### src/rtl/grant_sel_arbiter.sv
// grant_sel_arbiter: round-robin owner selection for a shared demux path with hold timeout
module grant_sel_arbiter #(
  parameter int SELECT_WIDTH = 3,
  parameter int HOLD_WIDTH   = 4
) (
  input  logic                         Clk,
  input  logic                         Reset_n,
  input  logic [2**SELECT_WIDTH-1:0]   Req,
  input  logic                         Done,
  output logic [SELECT_WIDTH-1:0]      GntSel,
  output logic                         GntValid,
  output logic [2**SELECT_WIDTH-1:0]   Gnt,
  output logic                         Timeout
);
  localparam int N = 2**SELECT_WIDTH;
  typedef enum logic [1:0] {IDLE, GRANT, TURN} arbState;
  arbState state, nextState;
  logic [SELECT_WIDTH-1:0] ptr, pick, idx;
  logic [HOLD_WIDTH-1:0] holdCnt;
  logic atLimit, normalRel, rel;
  assign atLimit   = holdCnt == '1;
  assign normalRel = Done | ~Req[GntSel];
  assign rel       = normalRel | atLimit;
  // first requester after ptr, scanning backwards so the nearest one wins; i=N wraps to ptr itself
  always_comb begin
    pick = ptr;
    idx  = '0;
    for (int i = N; i >= 1; i--) begin
      idx = ptr + SELECT_WIDTH'(i);
      if (Req[idx]) pick = idx;
    end
  end
  // state register
  always_ff @(posedge Clk or negedge Reset_n)
    if (!Reset_n) state <= IDLE;
    else          state <= nextState;
  // next state: TURN always inserts one dead cycle between owners
  always_comb
    nextState = (state == IDLE)  ? (|Req ? GRANT : IDLE) :
                (state == GRANT) ? (rel ? TURN : GRANT) : IDLE;
  // outputs decoded from registered state and select only
  always_comb begin
    GntValid = state == GRANT;
    Gnt      = N'(GntValid) << GntSel;
  end
  // select, pointer, hold counter and timeout pulse; counter cannot pass T since T forces release
  always_ff @(posedge Clk or negedge Reset_n)
    if (!Reset_n) begin
      GntSel  <= '0;
      ptr     <= '1;
      holdCnt <= '0;
      Timeout <= 1'b0;
    end else begin
      Timeout <= (state == GRANT) && atLimit && !normalRel;
      if (state == IDLE && |Req) begin
        GntSel  <= pick;
        holdCnt <= '0;
      end else if (state == GRANT) begin
        if (rel) ptr <= GntSel;
        else     holdCnt <= holdCnt + 1'b1;
      end
    end
endmodule

### config.mk
export PLATFORM = ihp-sg13g2
export DESIGN_NAME = grant_sel_arbiter
export DESIGN_NICKNAME = d
export VERILOG_FILES = /design/src/rtl/grant_sel_arbiter.sv
export SDC_FILE = /design/constraint.sdc
export NUM_CORES = 1
export LEC_CHECK = 0
export ABC_AREA = 1
export BUFFER_PORTS_ARGS = -buffer_cell sg13g2_buf_4
export CORE_ASPECT_RATIO = 0.7
export CORE_UTILIZATION = 43
export DETAILED_ROUTE_END_ITERATION = 10
export PLACE_DENSITY = 0.59
export RECOVER_POWER = 100
export REMOVE_ABC_BUFFERS = 1
export SYNTH_ARGS = -nofsm -noshare
export SYNTH_HDL_FRONTEND = slang
export SYNTH_SLANG_ARGS = --single-unit
### constraint.sdc
create_clock -name Clk -period 1.6 [get_ports Clk]
set_clock_uncertainty 0.05 [all_clocks]
set_input_delay 0 -clock Clk [delete_from_list [all_inputs] [get_ports Clk]]
set_output_delay 0 -clock Clk [all_outputs]
set_load 0.005 [all_outputs]
### ihp-sg13g2_excerpts/config.mk
# Some lines of ihp-sg13g2/config.mk
# The design's config.mk overrides what is set with ?=.
export DONT_USE_CELLS += \
sg13g2_lgcp_1 \
sg13g2_sighold \
sg13g2_slgcp_1 \
sg13g2_dfrbp_2
export IO_PLACER_V ?= Metal2
export IO_PLACER_H ?= Metal3
export MIN_ROUTING_LAYER    ?= Metal2
export MAX_ROUTING_LAYER    ?= Metal5
### ihp-sg13g2_excerpts/tech.lef
# Some lines of ihp-sg13g2/lef/sg13g2_tech.lef
LAYER Metal1
  TYPE ROUTING ;
  DIRECTION HORIZONTAL ;
  PITCH 0.42 ;
  WIDTH 0.16 ;
END Metal1
LAYER Metal2
  TYPE ROUTING ;
  DIRECTION VERTICAL ;
  PITCH 0.48 ;
  WIDTH 0.20 ;
END Metal2
LAYER Metal3
  TYPE ROUTING ;
  DIRECTION HORIZONTAL ;
  PITCH 0.42 ;
  WIDTH 0.20 ;
END Metal3
LAYER Metal4
  TYPE ROUTING ;
  DIRECTION VERTICAL ;
  PITCH 0.48 ;
  WIDTH 0.20 ;
END Metal4
LAYER Metal5
  TYPE ROUTING ;
  DIRECTION HORIZONTAL ;
  PITCH 0.42 ;
  WIDTH 0.20 ;
END Metal5
# Some lines of ihp-sg13g2/lef/sg13g2_stdcell.lef
SITE CoreSite
  CLASS CORE ;
  SIZE 0.48 BY 3.78 ;
END CoreSite
### ihp-sg13g2_excerpts/setRC.tcl
# Some lines of ihp-sg13g2/setRC.tcl
# Resistance in kohm and capacitance in pF, per um of wire. Final timing uses extracted values instead.
set_layer_rc -layer Metal2 -resistance 2.53519E-03 -capacitance 1.69121E-04
set_layer_rc -layer Metal3 -resistance 1.54329E-03 -capacitance 1.82832E-04
set_layer_rc -layer Metal4 -resistance 6.31424E-04 -capacitance 1.66454E-04
set_layer_rc -layer Metal5 -resistance 6.84051E-04 -capacitance 8.57431E-05
set_wire_rc -signal -resistance 2.07259E-03 -capacitance 1.73072E-04
set_wire_rc -clock -resistance 2.48603E-03 -capacitance 1.44812E-04
### ihp-sg13g2_excerpts/cells.lib
/* An excerpt, not the whole library; the values are those that the flow read. Cells: for some kinds
   of gate, the type with the most total area after synthesis (run 1). It also covers part of the
   worst setup path after layout (run 1). Some of that path's arcs have their delay table, in full.
   Everything else is left out. */
/* ihp-sg13g2/lib/sg13g2_stdcell_typ_1p20V_25C.lib */
library (sg13g2_stdcell_typ_1p20V_25C) {
  delay_model : table_lookup;
  capacitive_load_unit (1,pf);
  leakage_power_unit : "1pW";
  time_unit : "1ns";
  voltage_unit : "1V";
  nom_temperature : 25;
  nom_voltage : 1.2;
  operating_conditions (sg13g2_stdcell_typ_1p20V_25C) {
    process : 1;
    temperature : 25;
    voltage : 1.2;
  }
  lu_table_template (TIMING_DELAY_7x7ds1) {
    variable_1 : input_net_transition;
    variable_2 : total_output_net_capacitance;
  }
  cell (sg13g2_buf_16) {
    area : 45.36;
    cell_leakage_power : 1385.39;
    pin (X) {
      direction : "output";
      function : "A";
    }
    pin (A) {
      direction : "input";
      capacitance : 0.0170499;
      rise_capacitance : 0.0173358;
      fall_capacitance : 0.016764;
    }
  }
  cell (sg13g2_dfrbpq_1) {
    area : 48.9888;
    cell_leakage_power : 510.516;
    pin (Q) {
      direction : "output";
      function : "IQ";
    }
    pin (CLK) {
      direction : "input";
      capacitance : 0.00276968;
      rise_capacitance : 0.00296935;
      fall_capacitance : 0.00253673;
    }
    pin (D) {
      direction : "input";
      capacitance : 0.00141962;
      rise_capacitance : 0.00140953;
      fall_capacitance : 0.00142972;
    }
    pin (RESET_B) {
      direction : "input";
      capacitance : 0.00508666;
      rise_capacitance : 0.00509659;
      fall_capacitance : 0.00507838;
    }
    ff (IQ,IQN) {
      clear : "RESET_B'";
      clocked_on : "CLK";
      next_state : "D";
    }
  }
  cell (sg13g2_inv_2) {
    area : 7.2576;
    pin (Y) {
      direction : "output";
      function : "!(A)";
      timing () {
        related_pin : "A";
        timing_sense : negative_unate;
        timing_type : combinational;
        cell_rise (TIMING_DELAY_7x7ds1) {
          index_1 ("0.0186, 0.0966, 0.174, 0.3294, 0.6408, 1.263, 2.5074");
          index_2 ("0.001, 0.0468, 0.078, 0.1296, 0.216, 0.36, 0.6");
          values ( \
            "0.0178818, 0.0843021, 0.127549, 0.198992, 0.318416, 0.517816, 0.849262", \
            "0.0336635, 0.126716, 0.171697, 0.243441, 0.362913, 0.562381, 0.893961", \
            "0.0413265, 0.160105, 0.210484, 0.285225, 0.40538, 0.604393, 0.936297", \
            "0.0504743, 0.212087, 0.275556, 0.362528, 0.490817, 0.692684, 1.02415", \
            "0.0607632, 0.287058, 0.372857, 0.486796, 0.641531, 0.862875, 1.20346", \
            "0.0707555, 0.383972, 0.507, 0.661913, 0.86813, 1.14253, 1.5285", \
            "0.0768273, 0.504002, 0.678295, 0.903117, 1.18919, 1.56176, 2.05379" \
          );
        }
      }
    }
    pin (A) {
      direction : "input";
      capacitance : 0.00567488;
      rise_capacitance : 0.0057764;
      fall_capacitance : 0.00557335;
    }
  }
  cell (sg13g2_nand2_1) {
    area : 7.2576;
    cell_leakage_power : 81.2456;
    pin (Y) {
      direction : "output";
      function : "!(A*B)";
      timing () {
        related_pin : "A";
        timing_sense : negative_unate;
        timing_type : combinational;
        cell_rise (TIMING_DELAY_7x7ds1) {
          index_1 ("0.0186, 0.0966, 0.174, 0.3294, 0.6408, 1.263, 2.5074");
          index_2 ("0.001, 0.0234, 0.039, 0.0648, 0.108, 0.18, 0.3");
          values ( \
            "0.022718, 0.0868603, 0.130096, 0.20142, 0.320847, 0.520133, 0.85146", \
            "0.0437056, 0.129513, 0.174291, 0.246105, 0.365471, 0.565524, 0.89649", \
            "0.0541793, 0.163308, 0.213434, 0.287968, 0.407899, 0.606988, 0.938816", \
            "0.0673349, 0.215685, 0.278617, 0.36541, 0.493274, 0.695091, 1.0268", \
            "0.0822709, 0.29173, 0.37664, 0.49014, 0.644312, 0.865312, 1.20561", \
            "0.0964593, 0.388683, 0.511224, 0.665425, 0.871485, 1.1448, 1.53076", \
            "0.10454, 0.507495, 0.681373, 0.905076, 1.19194, 1.56387, 2.05647" \
          );
        }
      }
    }
    pin (A) {
      direction : "input";
      capacitance : 0.00288593;
      rise_capacitance : 0.00292764;
      fall_capacitance : 0.00284422;
    }
    pin (B) {
      direction : "input";
      capacitance : 0.00297812;
      rise_capacitance : 0.00309603;
      fall_capacitance : 0.0028602;
    }
  }
  cell (sg13g2_nor2_1) {
    area : 7.2576;
    cell_leakage_power : 82.9235;
    pin (Y) {
      direction : "output";
      function : "!(A+B)";
    }
    pin (A) {
      direction : "input";
      capacitance : 0.00304068;
      rise_capacitance : 0.00301218;
      fall_capacitance : 0.00306918;
    }
    pin (B) {
      direction : "input";
      capacitance : 0.00291906;
      rise_capacitance : 0.00299277;
      fall_capacitance : 0.00284534;
    }
  }
  cell (sg13g2_xnor2_1) {
    area : 14.5152;
    pin (Y) {
      direction : "output";
      function : "!(A^B)";
      timing () {
        related_pin : "A";
        timing_sense : non_unate;
        timing_type : combinational;
        cell_fall (TIMING_DELAY_7x7ds1) {
          index_1 ("0.0186, 0.0966, 0.174, 0.3294, 0.6408, 1.263, 2.5074");
          index_2 ("0.001, 0.0234, 0.039, 0.0648, 0.108, 0.18, 0.3");
          values ( \
            "0.0484446, 0.143705, 0.208369, 0.315082, 0.493501, 0.790725, 1.28599", \
            "0.0771565, 0.180533, 0.245791, 0.352727, 0.531286, 0.828727, 1.32394", \
            "0.0959418, 0.212407, 0.280224, 0.388321, 0.567113, 0.86474, 1.36094", \
            "0.121883, 0.265173, 0.340749, 0.455482, 0.637752, 0.935898, 1.43133", \
            "0.155637, 0.347975, 0.440099, 0.571461, 0.76965, 1.07788, 1.57575", \
            "0.196642, 0.470174, 0.590158, 0.755653, 0.989255, 1.33343, 1.85695", \
            "0.25427, 0.635361, 0.806141, 1.02867, 1.32892, 1.74617, 2.34417" \
          );
        }
      }
    }
    pin (A) {
      direction : "input";
      capacitance : 0.00562179;
      rise_capacitance : 0.00565498;
      fall_capacitance : 0.0055886;
    }
    pin (B) {
      direction : "input";
      capacitance : 0.00508831;
      rise_capacitance : 0.00510961;
      fall_capacitance : 0.00506701;
    }
  }
}
; After elaboration in Yosys (flattened, before gate mapping)
; Cells that the tools add are included.
[word_totals]
regBits = 13
out_inout_bits = 13
word_cells = 68
[classes]
order_cmp = 8
reduce_logical = 9
addsub = 8
eq_ne = 3
n_mux = 30
bitwise_logic = 4
shifts = 1
[op_table]
columns = op, count
row1 = 3-bit by 4-bit < comparator with 1-bit output (second input constant), 8
row2 = 1-bit binary-select mux with 3-bit select, 8
row3 = 3-bit two-way mux, 7
row4 = 3-bit adder (second input constant), 4
row5 = 4-bit two-way mux, 3
row6 = 1-bit two-way mux, 9
row7 = 8-bit OR reduction, 1
row8 = 1-bit by 3-bit << shifter with 8-bit output, 1
row9 = 3-bit by 2-bit adder with 3-bit output (second input constant), 2
row10 = 2-bit two-way mux, 3
row11 = 4-bit by 1-bit adder with 4-bit output (second input constant), 1
row12 = 4-bit equality test (second input constant), 1
row13 = 3-bit by 1-bit adder with 3-bit output (second input constant), 1
row14 = 1-bit logical AND, 3
row15 = 3-bit AND reduction, 1
row16 = 2-bit by 1-bit equality test with 1-bit output (second input constant), 1
row17 = 2-bit zero test, 1
row18 = 2-bit by 1-bit != test with 1-bit output (second input constant), 1
row19 = 1-bit NOT, 2
row20 = 1-bit bitwise OR, 2
row21 = 2-bit AND reduction, 1
row22 = 2-bit nonzero test, 1
row23 = 1-bit zero test, 1

; Logic depth before layout (Yosys ltp)
; Gate-level depths: netlist (run 1).
[depth]
depth_word = 10
mapped_depth = 18
depth_no_buf = 16

; Worst setup path after synthesis (run 1)
; No wires, ideal clock.
[synth_path]
path_kind = flip-flop to flip-flop
startpoint = register ptr[1]
endpoint = register GntSel[1]
arrival_time_ns = 1.052
setup_ns = 0.120
path_slack_ns = 0.378
synth_period_minus_slack_ns = 1.222
path_stages_with_launch = 15
t_required_ns = 1.430
path_buffers = 1
cell_sequence = dfrbpq_1 > buf_16 > xor2_1 > nand2_1 > and2_2 > nor2_2 > nor2_2 > nor2_1 > nor2_2 > nand2_1 > nand2_2 > nand2_1 > nand2_1 > nand3_1 > nand2_1
[synth_via]
elab_chain_cells = 10
elab_cells_between_ends = 28
cone_classes = 7 x add/sub / 21 x mux
[synth_rtl]
columns = element, line_no
row1 = from (decl), 18  ; logic [SELECT_WIDTH-1:0] ptr, pick, idx;
row2 = from (signal assigned), 59  ; if (rel) ptr <= GntSel;
row3 = 3-bit adder, 29  ; idx = ptr + SELECT_WIDTH'(i);
row4 = 1-bit binary-select mux with 3-bit select, 30  ; if (Req[idx]) pick = idx;
row5 = 1-bit two-way mux (not written as such), 30
row6 = 3-bit two-way mux (6 in series), 30
row7 = 3-bit two-way mux *, 30
row8 = to (signal assigned), 56  ; GntSel <= pick;
row9 = to (decl), 10  ; output logic [SELECT_WIDTH-1:0] GntSel,
; Every way passes the cells marked *; elsewhere a longest branch is shown, timed or not. The select of a mux whose other input is x is not followed.
; A chain may end at the register's enable or synchronous reset.

; Worst setup path after layout (run 1)
; Same ends and word-level chain as after synthesis.

; The excerpt's cells in the synthesized netlist (run 1)
[synth_cell_usage]
columns = cell, count, total_area_um2
row1 = dfrbpq_1, 13, 636.9
row2 = nand2_1, 56, 406.4
row3 = nor2_1, 19, 137.9
row4 = buf_16, 3, 136.1
row5 = xnor2_1, 4, 58.1
row6 = inv_2, 2, 14.5
row7 = types not in the excerpt (20), 109, 1068.6
row8 = all cells, 206, 2458.5

; Slew, load and delay along the final worst setup path (run 1)
; With extracted wires. A load is pins plus wire; the timer also models wire resistance, so a delay can differ from the table's value at that load.
[layout_path_start]
path_kind = flip-flop to flip-flop
launch_clock_arrival_ns = 0.1730
[layout_arcs]
columns = cell, arc, edges, input_wire_delay_ns, input_slew_ns, load_pF, cell_delay_ns
row1 = dfrbpq_1, CLK -> Q, rise -> rise, 0.0000, 0.0471, 0.0497, 0.3078
row2 = xnor2_1, A -> Y, rise -> fall, 0.0010, 0.2058, 0.0138, 0.1708
row3 = nand2_1, A -> Y, fall -> rise, 0.0001, 0.1143, 0.0046, 0.0608
row4 = nand2b_1, B -> Y, rise -> fall, 0.0000, 0.0464, 0.0206, 0.1325
row5 = nand2_2, B -> Y, fall -> rise, 0.0003, 0.1295, 0.0079, 0.0682
row6 = nand2_2, A -> Y, rise -> fall, 0.0001, 0.0487, 0.0194, 0.0794
row7 = inv_2, A -> Y, fall -> rise, 0.0001, 0.0713, 0.0100, 0.0451
row8 = nand2_2, A -> Y, rise -> fall, 0.0001, 0.0358, 0.0064, 0.0448
row9 = nor2_2, A -> Y, fall -> rise, 0.0000, 0.0423, 0.0034, 0.0540
row10 = nand2_1, A -> Y, rise -> fall, 0.0000, 0.0346, 0.0074, 0.0626
row11 = nand2_2, A -> Y, fall -> rise, 0.0001, 0.0543, 0.0071, 0.0392
row12 = nand2_1, A -> Y, rise -> fall, 0.0000, 0.0344, 0.0038, 0.0472
row13 = nand2_1, A -> Y, fall -> rise, 0.0000, 0.0450, 0.0035, 0.0379
row14 = nand3_1, A -> Y, rise -> fall, 0.0000, 0.0526, 0.0039, 0.0731
row15 = nand2_1, A -> Y, fall -> rise, 0.0000, 0.0665, 0.0024, 0.0404
[layout_capture]
arrival_time_ns = 1.4388
t_required_ns = 1.6113
path_slack_ns = 0.1725

==> results by group, run 1 <==
Status
  • Status: complete, no violations

Synthesis
  • Yosys warnings: 1
  • Post-Syn Area per Cell: 11.9 um^2
  • Flops & latches, synth: 13
  • Post-Syn Area: 2460 um^2
  • Yosys cell types: 26
  • Synthesized instance count: ~210
  • Sequential-to-total area share from yosys stat: between 20% and 30%

Floorplanning
  • DIE WIDTH: 125 um
  • Die ar.: 12300 um^2
  • # Taps: 0
  • Die height: a little under 100 um
  • Ports: 24
  • Core ar.: about 5400 um^2
  • Initial Util: 45.3%
  • # rows: 16

Timing
  • Worst-Margin Slew: approximately 0.26 ns
  • Setup TNS Final: 0 ns
  • Max-fanout violation count: 0
  • Fin crit share: around nine tenths
  • F_max: around 700 MHz
  • Setup violators final: 0
  • Post-layout minimum cycle time: 1.43 ns
  • Slew Viols, Final: 0
  • RSZ-0062 raised after global routing: no
  • Final Hold Vio Count: 0
  • Rel. slew slack: 89.8%

Drt
  • Via count: 1370
  • Routed len/inst: 20.5 um
  • DRT Wirelength: around 4900 um
  • Final ANT Viol Nets: 0
  • Initial DRC count: 51
  • Via density: 5.68
  • Drt first pass iters: 4
  • Drt drc: 0

Layout
  • ANT cells: 0
  • Most frequent cells in the layout: nand2_1 (56), nor2_1 (21), inv_1 (18)
  • Most common cell after layout, fill and taps aside: nand2_1
  • Syn-to-layout area delta: 11.8%
  • Final nets: between 200 and 300
  • Ratio of cells with drive above 1 in the final layout: 20.7%

Hold path
  • Hold depth: 5
  • Hold Crit Class: in2reg

Clocking
  • Clock Latency Late Sink: 0.17 ns
  • Root buf cell: buf_4
  • Clock net sink count: 13
  • Htree depth: 1
  • Clk pin slew, worst setup/hold paths: roughly 0.050 ns
  • CTS tree: done
  • Max Root-Sink Buffers: 2
  • Inserted Clock Buffers: 3

Global routing
  • Grt total ovfl: 0
  • Vias in the first global route: 1430
  • Gr usage total: 5.75%
  • First-pass GRT wire length: 8220 um
  • Largest net degree at the start of global routing: 9
  • Initial antenna violation count: 0

Flow run
  • Max cap viols: 0

Setup path
  • Startpoint types: register
  • R2R depth: 14
  • Kind of critical path: reg2reg
  • CP Capture Type: register
  • Max FO, Critical Path: 8
  • Worst Path Required: approximately 1.6 ns
  • WP data arrival: around 1.4 ns
  • R2r setup slk: 0.17 ns

Placement
  • HPWL after DPL: 4140 um
  • RD Place Congestion: 0.445
  • Input/output buffers: 23
cells by family after synthesis:
family	after synthesis	share of synthesized area (%)
AOI/OAI and AO/OA	21	8.04
xor gates and xnor gates	5	2.95
buffers and inverters	27	13.4
DFF	13	25.9
and+or+nand+nor	140	49.7
synthesized netlist by cell type:
cell	count	area share, %
o21ai_1	10	3.7
inv_2	2	0.59
nor3_1	2	0.74
nor3_2	1	0.66
dfrbpq_1	13	26
buf_4	1	0.59
nand2b_1	5	1.8
nand2_2	17	7.5
inv_1	18	4.0
or3_1	1	0.52
nand3b_1	2	1.0
and2_1	2	0.74
xnor2_1	4	2.4
nor2_1	19	5.6
buf_16	3	5.5
xor2_1	1	0.59
nand2_1	56	17
and2_2	1	0.44
a21oi_1	9	3.3
inv_8	1	0.74
nand3_1	13	4.8
a22oi_1	1	0.44
buf_8	2	1.9
nor4_1	10	4.4
nor2_2	11	4.9
a21oi_2	1	0.59
path summary, 6_finish.rpt:
| check | from | endpoint |
|---|---|---|
| min reg2reg | holdCnt[3] | Timeout |
| max in group asynchronous | Reset_n | GntSel[1] |
| max reg2reg | ptr[1] | GntSel[1] |
| max | ptr[1] | GntSel[1] |
| min | Done | Timeout |
| min in group asynchronous | Reset_n | Timeout |
what timing repair did:
action | in CTS | in global routing
gates resized for setup | 0 | 4
endpoints found under the hold margin | 6 | 0
endpoints found under the setup margin | 0 | 3
hold buffers | 1 | 0
setup buffers | 0 | 4
worst max-delay path, stage by stage (launching register included):
cell	delay [ns]
dfrbpq_1	0.31
xnor2_1	0.17
nand2_1	0.06
nand2b_1	0.13
nand2_2	0.07
nand2_2	0.08
inv_2	0.05
nand2_2	0.04
nor2_2	0.05
nand2_1	0.06
nand2_2	0.04
nand2_1	0.05
nand2_1	0.04
nand3_1	0.07
nand2_1	0.04
layout make-up:
type | instances | area (um^2)
clock buffers | 3 | 43.5
inverters | 21 | 132
clock inverters | 1 | 5.44
fillers | 354 | 2680
flip-flops and latches | 13 | 639
multi-input cells | 166 | 1490
repair buffers | 37 | 443
per-layer routing:
| metal | wire, um | share of wire (%) | vias up | GRT usage (%) |
|---|---|---|---|---|
| Metal4 | 45 | 0.91 | 0 | 0 |
| Metal1 | - | - | 739 | - |
| Metal3 | 2620 | 53 | 10 | 10.7 |
| Metal2 | 2280 | 46 | 621 | 12.5 |
| Metal5 | 0 | 0 | - | 0 |
through the flow:
stage | instance area, um^2 | utilization (%) | hold WS [ns] | cells | setup slack (ns)
after floorplan | 2260 | - | 0.0470 | 200 | 0.181
after global placement | 2660 | 49.1 | 0.164 | 232 | 0.123
after detailed placement | 2660 | 49.1 | 0.162 | 232 | 0.0311
after CTS | 2730 | 50.3 | 0.0805 | 237 | 0.00694
after global routing | 2750 | 50.6 | 0.116 | 241 | 0.00614
final | 2750 | 50.6 | 0.0762 | 241 | 0.173
registers in the layout, indices dropped and copies added, names as in the netlist:
register and count:
holdCnt 4, GntSel 3, Timeout 1, state 2, ptr 3
Power of run 1 is left out: the tool's default activity adds up to more than one toggle a clock period on the data nets, which glitch-free logic cannot reach.
==> inputs of run 2 (changes only) <==
--- a/config.mk
+++ b/config.mk
@@ -10,7 +10,7 @@
 export CORE_ASPECT_RATIO = 0.7
 export CORE_UTILIZATION = 43
 export DETAILED_ROUTE_END_ITERATION = 10
-export PLACE_DENSITY = 0.59
+export PLACE_DENSITY = 0.61
 export RECOVER_POWER = 100
 export REMOVE_ABC_BUFFERS = 1
 export SYNTH_ARGS = -nofsm -noshare
==> constraint.sdc (replaced) <==
create_clock -name Clk -period 1.2 [get_ports Clk]
set_clock_uncertainty 0.05 [all_clocks]
set_input_delay 0 -clock Clk [delete_from_list [all_inputs] [get_ports Clk]]
set_output_delay 0 -clock Clk [all_outputs]
set_load 0.005 [all_outputs]
==> run 2 against run 1 <==
Net effect:
- the run now ends with negative setup slack unresolved
- largest cell class unchanged
- setup slack got worse by 0.31 ns
- worst hold slack better by 0.064 ns
- sequential share of layout area is 3.1 points lower
- via count increased by 12%
==> results by group, run 2 (synthesis gave the netlist of run 1 again) <==
Drt
  • WL Metal2: 2510 um
  • Via density: 5.37
  • Metal4 wire length: around 96 um
  • Initial DRC count: 62
  • Drt drc: 0
  • Final ANT Viol Nets: 0
  • Routed len/inst: between 15 and 20 um
  • Via count: 1535
  • DR WL Metal3: around 2900 um
  • DRT Wirelength: roughly 5500 um
  • Drt first pass iters: 4

Placement
  • Cell count after placement: 272
  • Input/output buffers: 23
  • RD Place Congestion: 0.451
  • HPWL after DPL: 4520 um
  • Dpl ws: -0.157 ns

Clocking
  • Clock net sink count: 13
  • Clock Latency Late Sink: approximately 0.17 ns
  • Clk pin slew, worst setup/hold paths: approximately 0.050 ns
  • Max Root-Sink Buffers: 2
  • Root buf cell: buf_4
  • Inserted Clock Buffers: 3
  • Htree depth: 1
  • CTS tree: done

Timing
  • Worst Hold Slack: about 0.14 ns
  • Final setup margin: -0.133 ns
  • Final Hold Vio Count: 0
  • Worst-Margin Slew: ~0.24 ns
  • RSZ-0062 raised after global routing: yes
  • Slew Viols, Final: 0
  • Fin crit share: 111%
  • Post-layout minimum cycle time: 1.33 ns
  • Setup TNS Final: -0.624 ns
  • Setup violators final: 8
  • Rel. slew slack: 90.5%
  • Max-fanout violation count: 0
  • F_max: 750 MHz

Global routing
  • Vias in the first global route: 1623
  • Initial antenna violation count: 0
  • Grt total ovfl: 0
  • Gr usage total: 6.33%
  • First-pass GRT wire length: 9060 um
  • Largest net degree at the start of global routing: 9

Setup path
  • Worst Path Required: ~1.2 ns
  • Most used cell, CP: nand2_1
  • Worst path bufs/invs: 3
  • CP Capture Type: register
  • Critical Path Max Stage Delay: 0.21 ns
  • Max FO, Critical Path: 8
  • Kind of critical path: reg2reg
  • CP delay by family, top: simple AND/OR/NAND/NOR gates
  • CP cell instances: buf_8 > inv_8 > buf_8 > nand2_2 > nand2_2 > nand2_1 > and2_2 > nor2_2 > nor2_2 > nand2_1 > nand2_1 > nand2_1 > nand2_1 > nand2_1 > nand2_1 > nand3_1 > nand2_1
  • WP data arrival: 1.34 ns
  • Slowest-stage cell, CP: dfrbpq_2
  • Startpoint types: register

Layout
  • Final nets: around 300
  • Most common cell after layout, fill and taps aside: buf_1
  • Max FFs per register: 4
  • Ratio of cells with drive above 1 in the final layout: 29.0%
  • Biggest register: holdCnt
  • Syn-to-layout area delta: 30.3%
  • Largest registers: holdCnt (4), GntSel (3), ptr (3)
  • Most frequent cells in the layout: buf_1 (56), nand2_1 (48), nand2_2 (25)
  • Non-Filler Instances: roughly 290
  • Layout fillers: ~330
  • ANT cells: 0

Status
  • Status: finished, violations left
  • Failing checks: negative setup slack

Floorplanning
  • # Taps: 0
  • DIE WIDTH: 125 um
  • Ports: 24
  • Core ar.: 5430 um^2
  • Die ar.: 12300 um^2
  • # rows: 16
  • Initial Util: between 40% and 50%
  • Die height: 98.3 um

Hold path
  • Hold Crit Class: in2reg

Flow run
  • Max cap viols: 0
[run 2: worst paths after layout]
kind	depth (start not counted)	end	slack (ns)	start
setup / recovery	17	GntSel[0]	-0.13	ptr[0]
hold / removal	6	Timeout	0.14	Done
setup reg to reg	17	GntSel[0]	-0.13	ptr[0]
hold reg to reg	2	Timeout	0.24	holdCnt[3]
max in group asynchronous	3	GntSel[1]	0.37	Reset_n
min in group asynchronous	2	ptr[1]	0.50	Reset_n
[run 2: routing by layer]
layer   vias up  track usage (%)  share of wire [%]
Metal3       22             11.6                 52
Metal5        -                0                  0
Metal1      825                -                  -
Metal2      688             13.9                 46
Metal4        0                0                1.8
[run 2: tightest hold or removal path: stages]
cell and delay (ns):
buf_4 0.07, a21oi_2 0.02, nand2_1 0.06, buf_1 0.08, or3_1 0.08, nor2_1 0.03
[run 2: metrics by stage]
stage	area, um^2	utilization (%)
3_3_place_gp	2990	55.1
5_1_grt	3200	59.0
4_1_cts	3130	57.7
6_report	3200	59.0
3_5_place_dp	2990	55.1
2_1_floorplan	2260	-
[run 2: what timing repair did]
action	4_1_cts	5_1_grt
hold endpoints to repair	7	0
gates resized for setup	13	15
hold buffers	1	0
setup endpoints to repair	8	18
setup buffers	5	6
pin swaps	7	17
[run 2: final cells by class]
cell class / count / area, um^2 / share of cell area (%)
clock inverters: 1 / 5.44 / 0.170
repair buffers: 82 / 813 / 25.4
multi-input cells: 166 / 1560 / 48.8
clock buffers: 3 / 43.5 / 1.36
flip-flops and latches: 13 / 644 / 20.1
inverters: 21 / 134 / 4.19
Power of run 2 is left out for the same reason.
==> inputs of run 3 (changes only) <==
--- a/config.mk
+++ b/config.mk
@@ -6,7 +6,7 @@
 export NUM_CORES = 1
 export LEC_CHECK = 0
 export ABC_AREA = 1
-export BUFFER_PORTS_ARGS = -buffer_cell sg13g2_buf_4
+export BUFFER_PORTS_ARGS = -buffer_cell sg13g2_buf_2
 export CORE_ASPECT_RATIO = 0.7
 export CORE_UTILIZATION = 43
 export DETAILED_ROUTE_END_ITERATION = 10
==> run 3 against run 2 <==
Net effect:
- the flow still finishes with violations (negative setup slack)
- final cell count up 3.5%
- via count down 0.65%
- register-to-register slack worse by 0.05 ns
- flip-flop and latch count unchanged
==> results by group, run 3 (synthesis gave the netlist of run 1 again) <==
Status
  • Status: finished, violations left
  • Failing checks: negative setup slack

Timing
  • Setup TNS Final: -0.858 ns
  • Final setup margin: -0.187 ns
  • Final Hold Vio Count: 0
  • Setup violators final: 10
  • Rel. slew slack: about nine tenths
  • Max-fanout violation count: 0
  • Worst-Margin Slew: 0.214 ns
  • F_max: 721 MHz
  • Slew Viols, Final: 0
  • Fin crit share: 116%
  • RSZ-0062 raised after global routing: yes
  • Post-layout minimum cycle time: about 1.4 ns

Layout
  • ANT cells: 0
  • Biggest register: holdCnt
  • Max FFs per register: 4
  • Ratio of cells with drive above 1 in the final layout: 28.4%
  • Most frequent cells in the layout: buf_1 (65), nand2_1 (45), nand2_2 (28)
  • Final nets: 308
  • Syn-to-layout area delta: 28.9%
  • Non-Filler Instances: a little under 300
  • Layout fillers: 337
  • Most common cell after layout, fill and taps aside: buf_1
  • Largest registers: holdCnt (4), GntSel (3), ptr (3)

Clocking
  • Clock net sink count: 13
  • CTS tree: done
  • Hold buffers post-CTS: 0
  • Clk pin slew, worst setup/hold paths: approximately 0.050 ns
  • Root buf cell: buf_4
  • Inserted Clock Buffers: 3
  • Htree depth: 1
  • Max Root-Sink Buffers: 2
  • Clock Latency Late Sink: between 0.15 and 0.2 ns

Setup path
  • Startpoint types: register
  • WP data arrival: around 1.4 ns
  • Max FO, Critical Path: 6
  • Kind of critical path: reg2reg
  • Worst Path Required: around 1.2 ns
  • CP Capture Type: register

Floorplanning
  • # Taps: 0
  • Core ar.: 5430 um^2
  • Die height: slightly below 100 um
  • # rows: 16
  • Initial Util: 45.3%
  • Ports: 24
  • DIE WIDTH: 125 um
  • Die ar.: 12300 um^2

Global routing
  • First-pass GRT wire length: 8550 um
  • Gr usage total: under 10%
  • Initial antenna violation count: 0
  • Largest net degree at the start of global routing: 9
  • Vias in the first global route: 1512
  • Grt total ovfl: 0

Drt
  • Via count: ~1.5k
  • Routed len/inst: 18.4 um
  • Drt first pass iters: 4
  • DRT Wirelength: 5460 um
  • Via density: about 5.2
  • Initial DRC count: 59
  • Final ANT Viol Nets: 0
  • Drt drc: 0

Placement
  • HPWL after DPL: about 4200 um
  • Cell count after placement: 278
  • RD Place Congestion: 0.467
  • Input/output buffers: 23

Hold path
  • Hold Crit Class: in2async

Flow run
  • Max cap viols: 0
==> run 3: worst paths after layout <==
check	from	to	depth (start not counted)	slack, ns
max	ptr[0]	GntSel[1]	15	-0.19
min	Reset_n	GntSel[0]	1	0.11
max reg2reg	ptr[0]	GntSel[1]	15	-0.19
min reg2reg	holdCnt[3]	Timeout	2	0.25
max in group asynchronous	Reset_n	state[1]	2	0.75
min in group Clk	Done	Timeout	6	0.11
==> run 3: area by class of cell <==
type                            count  area, um^2  area share (%)
Inverter                           21         131            4.12
Clock buffer                        3        43.5            1.37
Timing Repair Buffer               92         789            24.9
Sequential cell                    13         644            20.3
Clock inverter                      1        5.44           0.172
Multi-Input combinational cell    166        1550            49.1
==> run 3: per-stage QoR <==
| step | cell area, um^2 | hold slack [ns] | util, % | worst slack, ns |
|---|---|---|---|---|
| 6_report | 3170 | 0.110 | 58.4 | -0.187 |
| 5_1_grt | 3170 | 0.125 | 58.4 | -0.332 |
| 4_1_cts | 3040 | 0.0243 | 56.0 | -0.178 |
| 3_5_place_dp | 2920 | 0.178 | 53.7 | -0.220 |
| 3_3_place_gp | 2920 | 0.176 | 53.7 | -0.195 |
| 2_1_floorplan | 2260 | 0.0470 | - | -0.219 |
==> run 3: routing by layer <==
layer	routed length (um)	GRT usage, %	part of all wire [%]	vias up
Metal3	2850	11.0	52	18
Metal1	-	-	-	848
Metal2	2530	13.8	46	659
Metal5	0	0	0	-
Metal4	71	0	1.3	0
==> run 3: critical path: stages, from the launching register on <==
cell and delay (ns):
dfrbpq_2 0.20, buf_8 0.09, buf_8 0.08, nor2_2 0.06
xnor2_1 0.13, buf_1 0.11, nor2_2 0.04, nor2_2 0.09
nor2_2 0.05, nor2_2 0.06, nand2_2 0.06, nand2_2 0.06
nand2_2 0.05, nand2_2 0.03, nand3_1 0.06, nand2_1 0.04
==> run 3: repair_timing <==
action | CTS | global route
pin swaps | 10 | 12
setup endpoints to repair | 7 | 10
setup buffers | 6 | 8
gates cloned | 0 | 0
resized for setup | 10 | 18
Power of run 3 is left out for the same reason.
